===== config.mk =====
export PLATFORM = ihp-sg13g2
export DESIGN_NAME = muldiv_seq
export DESIGN_NICKNAME = d
export VERILOG_FILES = /design/src/rtl/muldiv_pkg.sv /design/src/rtl/muldiv_core.sv /design/src/rtl/muldiv_seq.sv
export SDC_FILE = /design/constraint.sdc
export NUM_CORES = 1
export LEC_CHECK = 0
export ABC_AREA = 1
export BUFFER_PORTS_ARGS = -buffer_cell sg13g2_buf_2
export CELL_PAD_IN_SITES_DETAIL_PLACEMENT = 1
export CELL_PAD_IN_SITES_GLOBAL_PLACEMENT = 1
export CORE_MARGIN = 22
export CORE_UTILIZATION = 45
export CTS_CLUSTER_DIAMETER = 50
export DETAILED_ROUTE_END_ITERATION = 12
export GPL_TIMING_DRIVEN = 0
export PLACE_DENSITY = 0.88
export SLEW_MARGIN = 20
export SYNTH_ARGS = -nofsm -noshare
export SYNTH_HDL_FRONTEND = slang
export SYNTH_SLANG_ARGS = --single-unit

===== constraint.sdc =====
create_clock -name i_clk -period 4 [get_ports i_clk]
set_clock_uncertainty 0.05 [all_clocks]
set_input_delay 0.2 -clock i_clk [delete_from_list [all_inputs] [get_ports i_clk]]
set_output_delay 0.2 -clock i_clk [all_outputs]
set_load 0.005 [all_outputs]

===== src/rtl/muldiv_pkg.sv =====
// Shared definitions for the sequential multiply/divide unit.
package muldiv_pkg;

  localparam int XLEN_DEFAULT = 32;

  // Result selectors
  localparam logic [3:0] SEL_MUL  = 4'b1010;  // low product word
  localparam logic [3:0] SEL_MULH = 4'b1011;  // high product word (MULH/MULHSU/MULHU)
  localparam logic [3:0] SEL_QUOT = 4'b1100;  // quotient
  localparam logic [3:0] SEL_REM  = 4'b1101;  // remainder

  typedef enum logic [2:0] {
    S_IDLE,
    S_MUL,
    S_DIV,
    S_FIX,
    S_DONE
  } state_e;

endpackage


===== src/rtl/muldiv_core.sv =====
// One-bit-per-cycle iteration datapath: radix-2 shift-add multiply and
// restoring divide on unsigned magnitudes. Both share one 2*XLEN register:
// for multiply it is {hi, lo} of the product, for divide {remainder, quotient}.
module muldiv_core #(
  parameter int XLEN = 32
) (
  input  logic              i_clk,
  input  logic              i_rst,
  input  logic              i_load,
  input  logic              i_step,
  input  logic              i_div,
  input  logic [XLEN-1:0]   i_a,
  input  logic [XLEN-1:0]   i_b,
  output logic              o_last,
  output logic [2*XLEN-1:0] o_acc
);

  localparam int CW = (XLEN > 1) ? $clog2(XLEN) : 1;

  logic [2*XLEN-1:0] acc_q, acc_d;
  logic [XLEN-1:0]   b_q, b_d;
  logic [CW-1:0]     cnt_q, cnt_d;
  logic [XLEN:0]     mul_sum;
  logic [XLEN:0]     trial;

  // Next-state for one multiply or divide step
  always_comb begin
    acc_d = acc_q;
    b_d   = b_q;
    cnt_d = cnt_q;
    mul_sum = acc_q[0] ? ({1'b0, acc_q[2*XLEN-1:XLEN]} + {1'b0, b_q})
                       : {1'b0, acc_q[2*XLEN-1:XLEN]};
    trial = {acc_q[2*XLEN-1:XLEN], acc_q[XLEN-1]} - {1'b0, b_q};
    if (i_load) begin
      acc_d = {{XLEN{1'b0}}, i_a};
      b_d   = i_b;
      cnt_d = '0;
    end else if (i_step) begin
      cnt_d = cnt_q + 1'b1;
      if (i_div)
        // Borrow means the trial subtraction failed: keep the shifted remainder.
        acc_d = trial[XLEN] ? {acc_q[2*XLEN-2:0], 1'b0}
                            : {trial[XLEN-1:0], acc_q[XLEN-2:0], 1'b1};
      else
        acc_d = {mul_sum, acc_q[XLEN-1:1]};
    end
  end

  // Iteration state registers
  always_ff @(posedge i_clk) begin
    if (i_rst) begin
      acc_q <= '0;
      b_q   <= '0;
      cnt_q <= '0;
    end else begin
      acc_q <= acc_d;
      b_q   <= b_d;
      cnt_q <= cnt_d;
    end
  end

  assign o_last = (cnt_q == CW'(XLEN - 1));
  assign o_acc  = acc_q;

endmodule


===== src/rtl/muldiv_seq.sv =====
// Sequential RISC-V M-extension unit: FSM, operand sign handling, special
// divide cases and result register around the muldiv_core iterator.
module muldiv_seq
  import muldiv_pkg::*;
#(
  parameter int XLEN          = XLEN_DEFAULT,
  parameter int DIV_EARLY_OUT = 1
) (
  input  logic            i_clk,
  input  logic            i_rst,
  input  logic            i_ctrl_Start_Mul,
  input  logic            i_ctrl_Start_Div,
  input  logic [3:0]      i_ctrl_ALU_Sel,
  input  logic            i_ctrl_Unsigned,
  input  logic            i_ctrl_HSU,
  input  logic [XLEN-1:0] i_rs1,
  input  logic [XLEN-1:0] i_rs2,
  input  logic            i_flush,
  output logic            o_busy,
  output logic            o_done,
  output logic [XLEN-1:0] o_result
);

  localparam logic [XLEN-1:0] MIN_NEG = {1'b1, {(XLEN-1){1'b0}}};

  state_e state_q, state_d;

  logic            accept, a_sgn_in, b_sgn_in, dz_in, ovf_in, early_in;
  logic [XLEN-1:0] a_mag, b_mag;

  // Unsigned/HSU are folded into the latched operand signs.
  logic [3:0]      sel_q;
  logic            sa_q, sb_q, dz_q;
  logic [XLEN-1:0] rs1_q;

  logic              core_load, core_step, core_div, core_last;
  logic [2*XLEN-1:0] acc, prod_s;
  logic [XLEN-1:0]   quot_s, rem_s, fix_res, early_res, res_d, result_q;

  assign accept   = (state_q == S_IDLE) & (i_ctrl_Start_Mul | i_ctrl_Start_Div) & ~i_flush & ~i_rst;
  assign a_sgn_in = ~i_ctrl_Unsigned & i_rs1[XLEN-1];
  assign b_sgn_in = (i_ctrl_Start_Mul ? ~i_ctrl_HSU : ~i_ctrl_Unsigned) & i_rs2[XLEN-1];
  assign a_mag    = a_sgn_in ? -i_rs1 : i_rs1;
  assign b_mag    = b_sgn_in ? -i_rs2 : i_rs2;
  assign dz_in    = (i_rs2 == '0);
  assign ovf_in   = ~i_ctrl_Unsigned & (i_rs1 == MIN_NEG) & (i_rs2 == '1);
  // A start with both requests high is a multiply, so it never takes the early exit.
  assign early_in = (DIV_EARLY_OUT != 0) & ~i_ctrl_Start_Mul & (dz_in | ovf_in);

  // Capture operation context when a start is accepted
  always_ff @(posedge i_clk) begin
    if (i_rst) begin
      sel_q <= '0;
      sa_q  <= 1'b0;
      sb_q  <= 1'b0;
      dz_q  <= 1'b0;
      rs1_q <= '0;
    end else if (accept) begin
      sel_q <= i_ctrl_ALU_Sel;
      sa_q  <= a_sgn_in;
      sb_q  <= b_sgn_in;
      dz_q  <= dz_in & ~i_ctrl_Start_Mul;
      rs1_q <= i_rs1;
    end
  end

  // FSM state register
  always_ff @(posedge i_clk) begin
    if (i_rst) state_q <= S_IDLE;
    else       state_q <= state_d;
  end

  // FSM next-state logic
  always_comb begin
    state_d = state_q;
    unique case (state_q)
      S_IDLE: if (accept) begin
        if (i_ctrl_Start_Mul) state_d = S_MUL;
        else if (early_in)    state_d = S_DONE;
        else                  state_d = S_DIV;
      end
      S_MUL, S_DIV: begin
        if (i_flush)        state_d = S_IDLE;
        else if (core_last) state_d = S_FIX;
      end
      S_FIX:   state_d = i_flush ? S_IDLE : S_DONE;
      S_DONE:  state_d = S_IDLE;
      default: state_d = S_IDLE;
    endcase
  end

  // FSM outputs: stall request, done pulse, core control
  always_comb begin
    o_busy    = ~i_rst & (accept | (((state_q == S_MUL) | (state_q == S_DIV) |
                                     (state_q == S_FIX)) & ~i_flush));
    o_done    = (state_q == S_DONE);
    core_load = accept;
    core_step = ((state_q == S_MUL) | (state_q == S_DIV)) & ~i_flush;
    core_div  = (state_q == S_DIV);
  end

  muldiv_core #(.XLEN(XLEN)) u_core (
    .i_clk  (i_clk),
    .i_rst  (i_rst),
    .i_load (core_load),
    .i_step (core_step),
    .i_div  (core_div),
    .i_a    (a_mag),
    .i_b    (b_mag),
    .o_last (core_last),
    .o_acc  (acc)
  );

  // Sign fix-up during FIX and special-case result selection
  always_comb begin
    prod_s = (sa_q ^ sb_q) ? -acc : acc;
    quot_s = (sa_q ^ sb_q) ? -acc[XLEN-1:0] : acc[XLEN-1:0];
    rem_s  = sa_q ? -acc[2*XLEN-1:XLEN] : acc[2*XLEN-1:XLEN];
    unique case (sel_q)
      SEL_MULH: fix_res = prod_s[2*XLEN-1:XLEN];
      SEL_QUOT: fix_res = dz_q ? '1 : quot_s;
      SEL_REM:  fix_res = dz_q ? rs1_q : rem_s;
      default:  fix_res = prod_s[XLEN-1:0];
    endcase
    if (i_ctrl_ALU_Sel == SEL_REM) early_res = dz_in ? i_rs1 : '0;
    else                           early_res = dz_in ? '1 : MIN_NEG;
    res_d = (state_q == S_IDLE) ? early_res : fix_res;
  end

  // Result register, loaded on entry to DONE and held until the next one
  always_ff @(posedge i_clk) begin
    if (i_rst)                  result_q <= '0;
    else if (state_d == S_DONE) result_q <= res_d;
  end

  assign o_result = result_q;

endmodule


* Word level (Yosys, flattened, before mapping)
Index checks and enable logic that the tools add are counted.
** Storage, ports and cells
- Register bits :: 175
- Bits of input ports :: 75
- Output and inout port bits :: 34
- Logic and storage cells :: 84
** Cells by class
- Add/subtract/negate cells :: 8
- Eq/ne operators :: 12
- Mux-type cells :: 25
- Bitwise gates (word level) :: 23
- Reduce and logical (&&, ||, !) cells :: 5
** Operator list (count)
- 2-to-1 mux 32 bit :: 11
- 2-to-1 mux 64 bit :: 3
- negation 32 bit :: 4
- case mux 32 bit (3 select lines) :: 1
- equality test 32 bit (second input constant) :: 2
- negation 64 bit :: 1
- adder 32 x 32 -> 33 bit :: 1
- 2-to-1 mux 33 bit :: 1
- subtractor 33 x 32 -> 33 bit :: 1
- logical NOT 32 bit :: 1
- 2-to-1 mux 31 bit :: 1
- 2-to-1 mux 3 bit :: 6
- equality test 4 bit (second input constant) :: 4
- AND 1 bit :: 12
- case mux 3 bit (3 select lines) :: 1
- equality test 3 x 2 -> 1 bit (second input constant) :: 2
- equality test 3 bit (second input constant) :: 2
- adder 5 x 1 -> 5 bit (second input constant) :: 1
- equality test 5 bit (second input constant) :: 1
- NOT 1 bit :: 5
- bitwise OR 1 bit :: 5
- OR reduction 2 bit :: 2
- equality test 3 x 1 -> 1 bit (second input constant) :: 1
- logical NOT 3 bit :: 1
- 3 further kinds :: 3

* Depth between registers and ports, before layout
Gate-level depths: netlist (run 1).
- Depth in word-level cells :: 10
- Gate-level depth with buffers :: 49
- Mapped depth without buffers :: 48

* By module
Synthesis (run 1) repeated with hierarchy kept, for this count alone.
** Unflattened totals
- Cell total of the unflattened synthesis :: 2599
- Area total of the unflattened synthesis :: 30038.3 sq um
** Modules (own cells, without submodules)
- muldiv_core :: instances 1, cells each 1270, area each 15355.2 sq um
- muldiv_seq :: instances 1, cells each 1329, area each 14683.1 sq um

* Worst setup path before layout (run 1)
OpenSTA, ideal clock, no wires.
- Path type :: register to register
- Start point :: register u_core.acc_q[32] (netlist: u_core.o_acc[32])
- End point :: register result_q[31] (netlist: o_result[31])
- Library setup time :: 0.121 ns
- Arrival :: 3.331 ns
- Required time :: 3.829 ns
- Slack :: 0.498 ns
- Stages on the path, launching flop included :: 50
- Buffers on the path :: 1
- Period minus slack after synthesis :: 3.502 ns
- Path through :: dfrbpq_1 > buf_8 > nor2_2 > inv_4 > nor2_2 > inv_2 > nor2_2 > inv_4 > nor2_2 > inv_4 > nor2_2 > inv_4 > nor2_2 > nand2_2 > nor2_2 > inv_2 > nor2_2 > inv_2 > [14 not listed] > nor2_2 > inv_4 > nor3_2 > inv_2 > nor3_2 > inv_4 > nor3_2 > inv_4 > nor2_2 > nand2_2 > nor2_2 > inv_2 > o21ai_1 > a21oi_1 > o21ai_1 > nand4_1 > nand3_1 > a21oi_2
** On the way
- Word-level cells in the longest chain between the ends :: 5
** Ends and longest elaborated chain
- from (decl) :: RTL line muldiv_core.sv:20 : logic [2*XLEN-1:0] acc_q, acc_d;
- from (signal assigned) :: RTL line muldiv_core.sv:52 : acc_q <= '0;
- from (signal assigned) :: RTL line muldiv_core.sv:56 : acc_q <= acc_d;
- negation 32 bit :: RTL line muldiv_seq.sv:118 : rem_s = sa_q ? -acc[2*XLEN-1:XLEN] : acc[2*XLEN-1:XLEN];
- 2-to-1 mux 32 bit :: RTL line muldiv_seq.sv:118
- 2-to-1 mux 32 bit :: RTL line muldiv_seq.sv:122 : SEL_REM: fix_res = dz_q ? rs1_q : rem_s;
- case mux 32 bit (3 select lines) * :: RTL line muldiv_seq.sv:119 : unique case (sel_q)
- 2-to-1 mux 32 bit * :: RTL line muldiv_seq.sv:127 : res_d = (state_q == S_IDLE) ? early_res : fix_res;
- to (signal assigned) :: RTL line muldiv_seq.sv:133 : else if (state_d == S_DONE) result_q <= res_d;
- to (decl) :: RTL line muldiv_seq.sv:38 : logic [XLEN-1:0] quot_s, rem_s, fix_res, early_res, res_d, result_q;
Mark *: on every way between the ends. The rest lies on a longest branch, timed or not.
A chain may end at the register's enable or synchronous reset.

* Worst setup path after layout (run 1)
- Start point :: register u_core.acc_q[33] (netlist: u_core.o_acc[33])
- End point :: register result_q[31] (netlist: o_result[31])
The elaborated chain is that of the path after synthesis.

==> results of run 1 <==
power by group through the flow:
| stage | Combinational, uW | Sequential (uW) | Clock, uW |
|---|---|---|---|
| after detailed placement | 982 | 2530 | 0 |
| after global routing | 1430 | 2520 | 1980 |
| final | 1370 | 2520 | 1930 |
| after global placement | 902 | 2530 | 0 |
| after floorplan | 684 | 2520 | 0 |
| after CTS | 1130 | 2510 | 1870 |
worst paths after layout:
kind | from | end | slack (ns) | cells after the start
setup / recovery | u_core.o_acc[33]$_SDFFE_PP0P_ | o_result[31]$_SDFFE_PP0P_ | -0.55 | 52
hold / removal | i_rs2[29] | u_core.b_q[29]$_SDFFE_PP0P_ | 0.05 | 3
setup reg to reg | u_core.o_acc[33]$_SDFFE_PP0P_ | o_result[31]$_SDFFE_PP0P_ | -0.55 | 52
hold reg to reg | rs1_q[1]$_SDFFE_PP0P_ | rs1_q[1]$_SDFFE_PP0P_ | 0.24 | 2
worst max-delay path, delay by kind of cell, from the launching register on:
kind / cells / cell delay (ns)
buffers and inverters: 22 / 1.27
and+or+nand+nor: 28 / 2.70
DFF: 1 / 0.18
AOI/OAI and AO/OA: 2 / 0.19
sequential cells by signal (all words and copies together), names as in the netlist:
| signal | cells |
|---|---|
| o_result | 32 |
| sa_q | 1 |
| sb_q | 1 |
| rs1_q | 32 |
| u_core.o_acc | 64 |
| dz_q | 1 |
| state_q | 3 |
| u_core.b_q | 32 |
| u_core.cnt_q | 5 |
| sel_q | 4 |
metal layers:
| metal | vias up | global-route usage [%] | share of wire [%] |
|---|---|---|---|
| Metal1 | 9661 | - | - |
| Metal2 | 11100 | 38.5 | 41 |
| Metal3 | 2639 | 25.2 | 39 |
| Metal4 | 291 | 3.47 | 18 |
| Metal5 | - | 0.380 | 2.4 |
cells in the mapped netlist (5+ instances only):
cell type	n
nand2_1	418
a21oi_1	336
o21ai_1	253
inv_1	211
nand3_1	187
nor2_1	179
dfrbpq_1	175
buf_1	112
nand2b_1	78
xnor2_1	77
buf_8	76
inv_2	46
a22oi_1	38
nor3_1	36
nor2_2	35
nand4_1	32
inv_4	22
nor2b_1	22
xor2_1	22
a221oi_1	17
nand3b_1	17
a21o_1	15
buf_16	13
nand2_2	13
nor4_1	10
nor3_2	9
buf_2	5
cell families after synthesis:
logic type                after synthesis  share of synthesized area [%]
and+or+nand+nor                      1039                           28.9
AOI/OAI and AO/OA                     660                           20.7
buffers and inverters                 490                           16.9
DFF                                   175                           28.6
xor gates and xnor gates               99                           4.80
muxes                                   1                         0.0606
other                                   1                         0.0242
through the flow:
stage / instances / cell area, um^2 / setup WS [ns]
floorplan: 2639 / 31200 / 0.498
global placement: 2737 / 32100 / -0.228
detailed placement: 2866 / 33000 / -0.702
CTS: 3140 / 36900 / -0.101
global route: 3274 / 38700 / -0.713
finish: 3274 / 38700 / -0.549
cells in the final DEF, fill, tap and decap left out:
cell type      count
buf_1            478
nand2_1          376
a21oi_1          312
o21ai_1          253
inv_1            214
nand3_1          187
tiehi            175
dfrbpq_1         173
nor2_1           161
buf_2            126
buf_8            116
nand2b_1          78
xnor2_1           77
dlygate4sd3_1     65
nand2_2           55
nor2_2            53
inv_2             50
a22oi_1           38
buf_16            36
nand4_1           32
inv_4             29
nor3_1            26
a21oi_2           25
xor2_1            22
nor2b_1           21
nor3_2            19
a221oi_1          17
nand3b_1          17
a21o_1            15
buf_4              8
nor4_1             8
nor4_2             3
inv_16             2
and3_1             2
dfrbpq_2           2
nor2b_2            1
mux2_1             1
dlygate4sd2_1      1
repair_timing:
action,in CTS,in global routing
endpoints found under the hold margin,67,3
hold buffers,62,3
setup endpoints to repair,59,68
resized for setup,42,152
pin swaps,29,123
setup buffers,149,186
area by class of cell:
| class | instances | area [um^2] |
|---|---|---|
| sequential | 175 | 8580 |
| fill | 4988 | 27600 |
| tie | 175 | 1270 |
| clock inverter | 15 | 81.6 |
| multi-input combinational | 1799 | 16800 |
| inverter | 280 | 1830 |
| buffer | 209 | 3350 |
| clock buffer | 49 | 1500 |
| timing repair buffer | 572 | 5320 |
==> out/metrics.cfg, run 1 <==
[synth]
syn_inst=2465
syn_area_um2=30000
ys_seq_area_share_pct=28.6
synth_top_area_share_pct=28.6
ys_ff_latch=175
synth.distinct_cells=35
synth_area_leader_cell=dfrbpq_1
yosys_warnings=1
ys.flop_type=dfrbpq_1
syn_avg_cell_area_um2=12.2
synth_top_cells_by_area=dfrbpq_1, a21oi_1, nand2_1

[global_route]
grt_antenna_before_repair=0
grt_max_degree=17
grt_pass1_vias=20400
grt_usage_pct=16.4
grt_pass1_wl_mm=166
grt-ovfl-total=0

[floorplan]
fp.dieH_um=302
dieArea_um2=91200
start_util_pct=45.2
io_pins=109
die_x_um=302
row_count=68
tapCellCount=0
coreArea_um2=66300

[cts]
cts_root_buf=buf_8
cts_tree=built
cts_buffer_depth=3
htree_levels=5
clkTransAtPathRegs_ns=0.04
clkLatencyLatePin_ns=0.41
cts_made_buffers=49
clkSinkCount=175

[critical_path]
worstPathMaxFanout=6
crit_type=reg -> reg
worstPathRequired_ns=4.23
arrival_ns=4.77
end_kind=flip-flop
start_kind=flip-flop
critPathMostFrequentCell=nor2_2
cp_slowest_stage_delay_ns=0.18
cp_slowest_cell=dfrbpq_1

[drt]
drtIter0Drc=2925
routed_wirelength_mm=135
drtPass1Iterations=5
viasPerCell=7.23
wl_metal3_mm=52.3
wl_metal4_mm=24.0
metal2Wirelength_mm=55.2
postRouteAntennaNets=0
routedWlPerCell_um=41.2
drc_errors=0
vias=23700

[pwr]
power_density_nw_per_um2=150
power_leakage_uw=1.57
switching_share_pct=28.0
clkPwrFrac_pct=33.2
intPower_uw=4190
p_sw_uw=1630
p_comb_share_pct=23.6
ir_worst_vdd_v=0.00394
p_seq_share_pct=43.3
power.total_uw=5820

[outcome]
status=finished with violations
violations=fanout limit, setup timing

[finish]
nets=3336
layout-drive-gt1-share_pct=16.0
antenna_cells=0
area_growth_pct=29.2
utilization_pct=58.4

[sta]
finalWorstSetupSlack_ns=-0.549
drv_slew=0
finalHoldViolCount=0
drv_fanout=1
rsz0062_at_grt=yes
tightest_slew_ns=0.501
setup_viol=42
hold_ws_ns=0.0501
setup_tns_ns=-11.05
fin_crit_ns=4.55
max_slew_margin_pct=80.0
fin_crit_sh_pct=114
fmax_ghz=0.220

[hold_path]
holdCritPathClass=in -> reg

[place]
place_hpwl_mm=85.2
io_buffers=98
place_congestion=0.519

[flow_run]
drv_cap=0

No activity file was read; power rests on OpenSTA's default activity.
==> run 2, diff against run 1 <==
CELL_PAD_IN_SITES_GLOBAL_PLACEMENT = 2   (was 1)
CORE_UTILIZATION = 39   (was 45)
PLACE_DENSITY = 0.93   (was 0.88)
==> run 2 against run 1 <==
Critical path type is now in -> reg. Combinational power fell by 3%. Clock power fell by 2%. Total power fell by 1.4%. Critical path depth fell by 2. Count of clock-buffer cells in the layout did not move. First-iteration DRC count fell by 38%. Sequential power barely moved. Largest cell class unchanged. Sequential share of layout area fell by 0.60 points. Global-route usage fell by 2.8 points. The run still ends with fanout limit, setup timing unresolved.
==> out/metrics.cfg, run 2 (synthesized netlist as in run 1, its figures left out) <==
[outcome]
status=finished with violations
violations=fanout limit, setup timing

[pwr]
p_comb_share_pct=23.2  ; -0.4 points
ir_worst_vdd_v=0.00453  ; +15%
switching_share_pct=26.6  ; -1.3 points
p_sw_uw=1530  ; -6.1%
intPower_uw=4210  ; +0.44%
power_density_nw_per_um2=144  ; -4.1%
clkPwrFrac_pct=32.9  ; -0.3 points
power.total_uw=5740  ; -1.4%
p_seq_share_pct=43.9  ; +0.6 points
power_leakage_uw=2.13  ; +36%

[critical_path]
worstPathRequired_ns=4.20  ; -0.03 ns
start_kind=input port
cp_slowest_cell=dlygate4sd3_1
crit_type=in -> reg
critPathMostFrequentCell=buf_1
cp_slowest_stage_delay_ns=0.38  ; +0.20 ns
worstPathMaxFanout=4  ; -2
arrival_ns=4.79  ; +0.02 ns
end_kind=flip-flop

[global_route]
grt-ovfl-total=0  ; unchanged
grt_pass1_wl_mm=157  ; -5.4%
grt_usage_pct=13.6  ; -2.8 points
grt_max_degree=17  ; unchanged
grt_antenna_before_repair=0  ; unchanged
grt_pass1_vias=19800  ; -2.8%

[drt]
routed_wirelength_mm=124  ; -8.3%
drtPass1Iterations=5  ; unchanged
drc_errors=0  ; unchanged
drtIter0Drc=1803  ; -38%
routedWlPerCell_um=35.8  ; -13%
postRouteAntennaNets=0  ; unchanged
viasPerCell=6.42  ; -11%
vias=22100  ; -6.5%

[floorplan]
dieArea_um2=103000  ; +13%
row_count=73  ; +7.4%
coreArea_um2=76400  ; +15%
fp.dieH_um=321  ; +6.3%
start_util_pct=39.2  ; -6.0 points
io_pins=109  ; unchanged
tapCellCount=0  ; unchanged
die_x_um=321  ; +6.3%

[cts]
clkSinkCount=175  ; unchanged
htree_levels=5  ; unchanged
cts_root_buf=buf_8
clkLatencyLatePin_ns=0.40  ; about the same
clkTransAtPathRegs_ns=0.04  ; about the same
cts_buffer_depth=3  ; unchanged
cts_tree=built
cts_made_buffers=49  ; unchanged

[sta]
max_slew_margin_pct=80.6  ; +0.60 points
fin_crit_ns=4.59  ; +0.0451 ns
setup_viol=21  ; -50%
fin_crit_sh_pct=115  ; +1.1 points
finalHoldViolCount=0  ; unchanged
rsz0062_at_grt=yes
drv_slew=0  ; unchanged
tightest_slew_ns=0.486  ; -0.0150 ns
fmax_ghz=0.218  ; -0.98%
finalWorstSetupSlack_ns=-0.594  ; -0.0451 ns
drv_fanout=1  ; unchanged

[place]
io_buffers=98  ; unchanged
place_hpwl_mm=86.7  ; +1.7%
pre_cts_ws_ns=-0.765  ; -0.0639 ns
place_congestion=0.519  ; about the same
post-place-cells=2866  ; unchanged

[finish]
final_cell_mix=buf_1, nand2_1, a21oi_1
largest_reg_flops=64  ; unchanged
antenna_cells=0  ; unchanged
nets=3512  ; +5.3%
area_growth_pct=32.9
final-instance-count-excl-fill=3450  ; +5.4%
final_common_cell=buf_1
layout-drive-gt1-share_pct=14.8  ; -1.2 points

[flow_run]
drv_cap=0  ; unchanged

[hold_path]
holdCritPathClass=in -> reg

[run 2: changes by cell type in the layout (fill, tap and decap cells not counted), sizes merged]
cell,previous run,this run
dlygate4sd3,65,66
buf,764,939
[run 2: power by group through the flow]
stage,registers [uW],logic (uW),clock network [uW]
6_report,2520,1330,1890
2_1_floorplan,2520,684,0
3_5_place_dp,2530,986,0
4_1_cts,2510,1160,1870
3_3_place_gp,2530,918,0
5_1_grt,2520,1430,1970
[run 2: final timing paths]
check | from | end | slack (ns) | cells past startpoint
max reg2reg | u_core.o_acc[33]$_SDFFE_PP0P_ | o_result[24]$_SDFFE_PP0P_ | -0.21 | 53
min reg2reg | rs1_q[18]$_SDFFE_PP0P_ | rs1_q[18]$_SDFFE_PP0P_ | 0.24 | 2
min | i_rs1[0] | u_core.o_acc[0]$_SDFFE_PP0P_ | 0.04 | 3
max | i_rs2[5] | u_core.b_q[12]$_SDFFE_PP0P_ | -0.59 | 50
[run 2: metal layers]
layer	vias up	track usage [%]	part of all wire (%)	routed length, um
Metal5	-	0.202	0.95	1180
Metal4	85	1.21	12	14700
Metal1	10000	-	-	-
Metal3	1552	22.8	42	52500
Metal2	10500	31.2	45	55200
[run 2: per-stage QoR]
stage / hold slack, ns / instance area (um^2) / util (%) / setup TNS, ns
after global routing: 0.0127 / 39800 / 52.1 / -15.62
after global placement: 0.226 / 32100 / 42.0 / -5.49
after detailed placement: 0.233 / 33000 / 43.2 / -28.53
after CTS: 0.00578 / 36900 / 48.3 / -0.0987
final: 0.0401 / 39800 / 52.1 / -3.40
after floorplan: 0.216 / 31200 / - / 0
[run 2: repair_timing]
action / in CTS / in global routing
pin swaps: 40 / 130
endpoints found under the setup margin: 59 / 65
setup buffers: 144 / 370
resized for setup: 46 / 134
hold buffers: 66 / 0
endpoints found under the hold margin: 73 / 0
[run 2: area by class of cell]
type                       instances  area, um^2
fill                            5911       36600
multi-input combinational       1799       16700
clock buffer                      49        1500
buffer                           206        3330
sequential                       175        8580
clock inverter                    15        81.6
inverter                         280        1830
tie                              175        1270
timing repair buffer             751        6510
[run 2: critical path: cells and delay by family]
family,cells,cell delay [ns]
compound gates,1,0.13
buf+inv,43,3.73
simple gates,5,0.62
xor+xnor,1,0.11
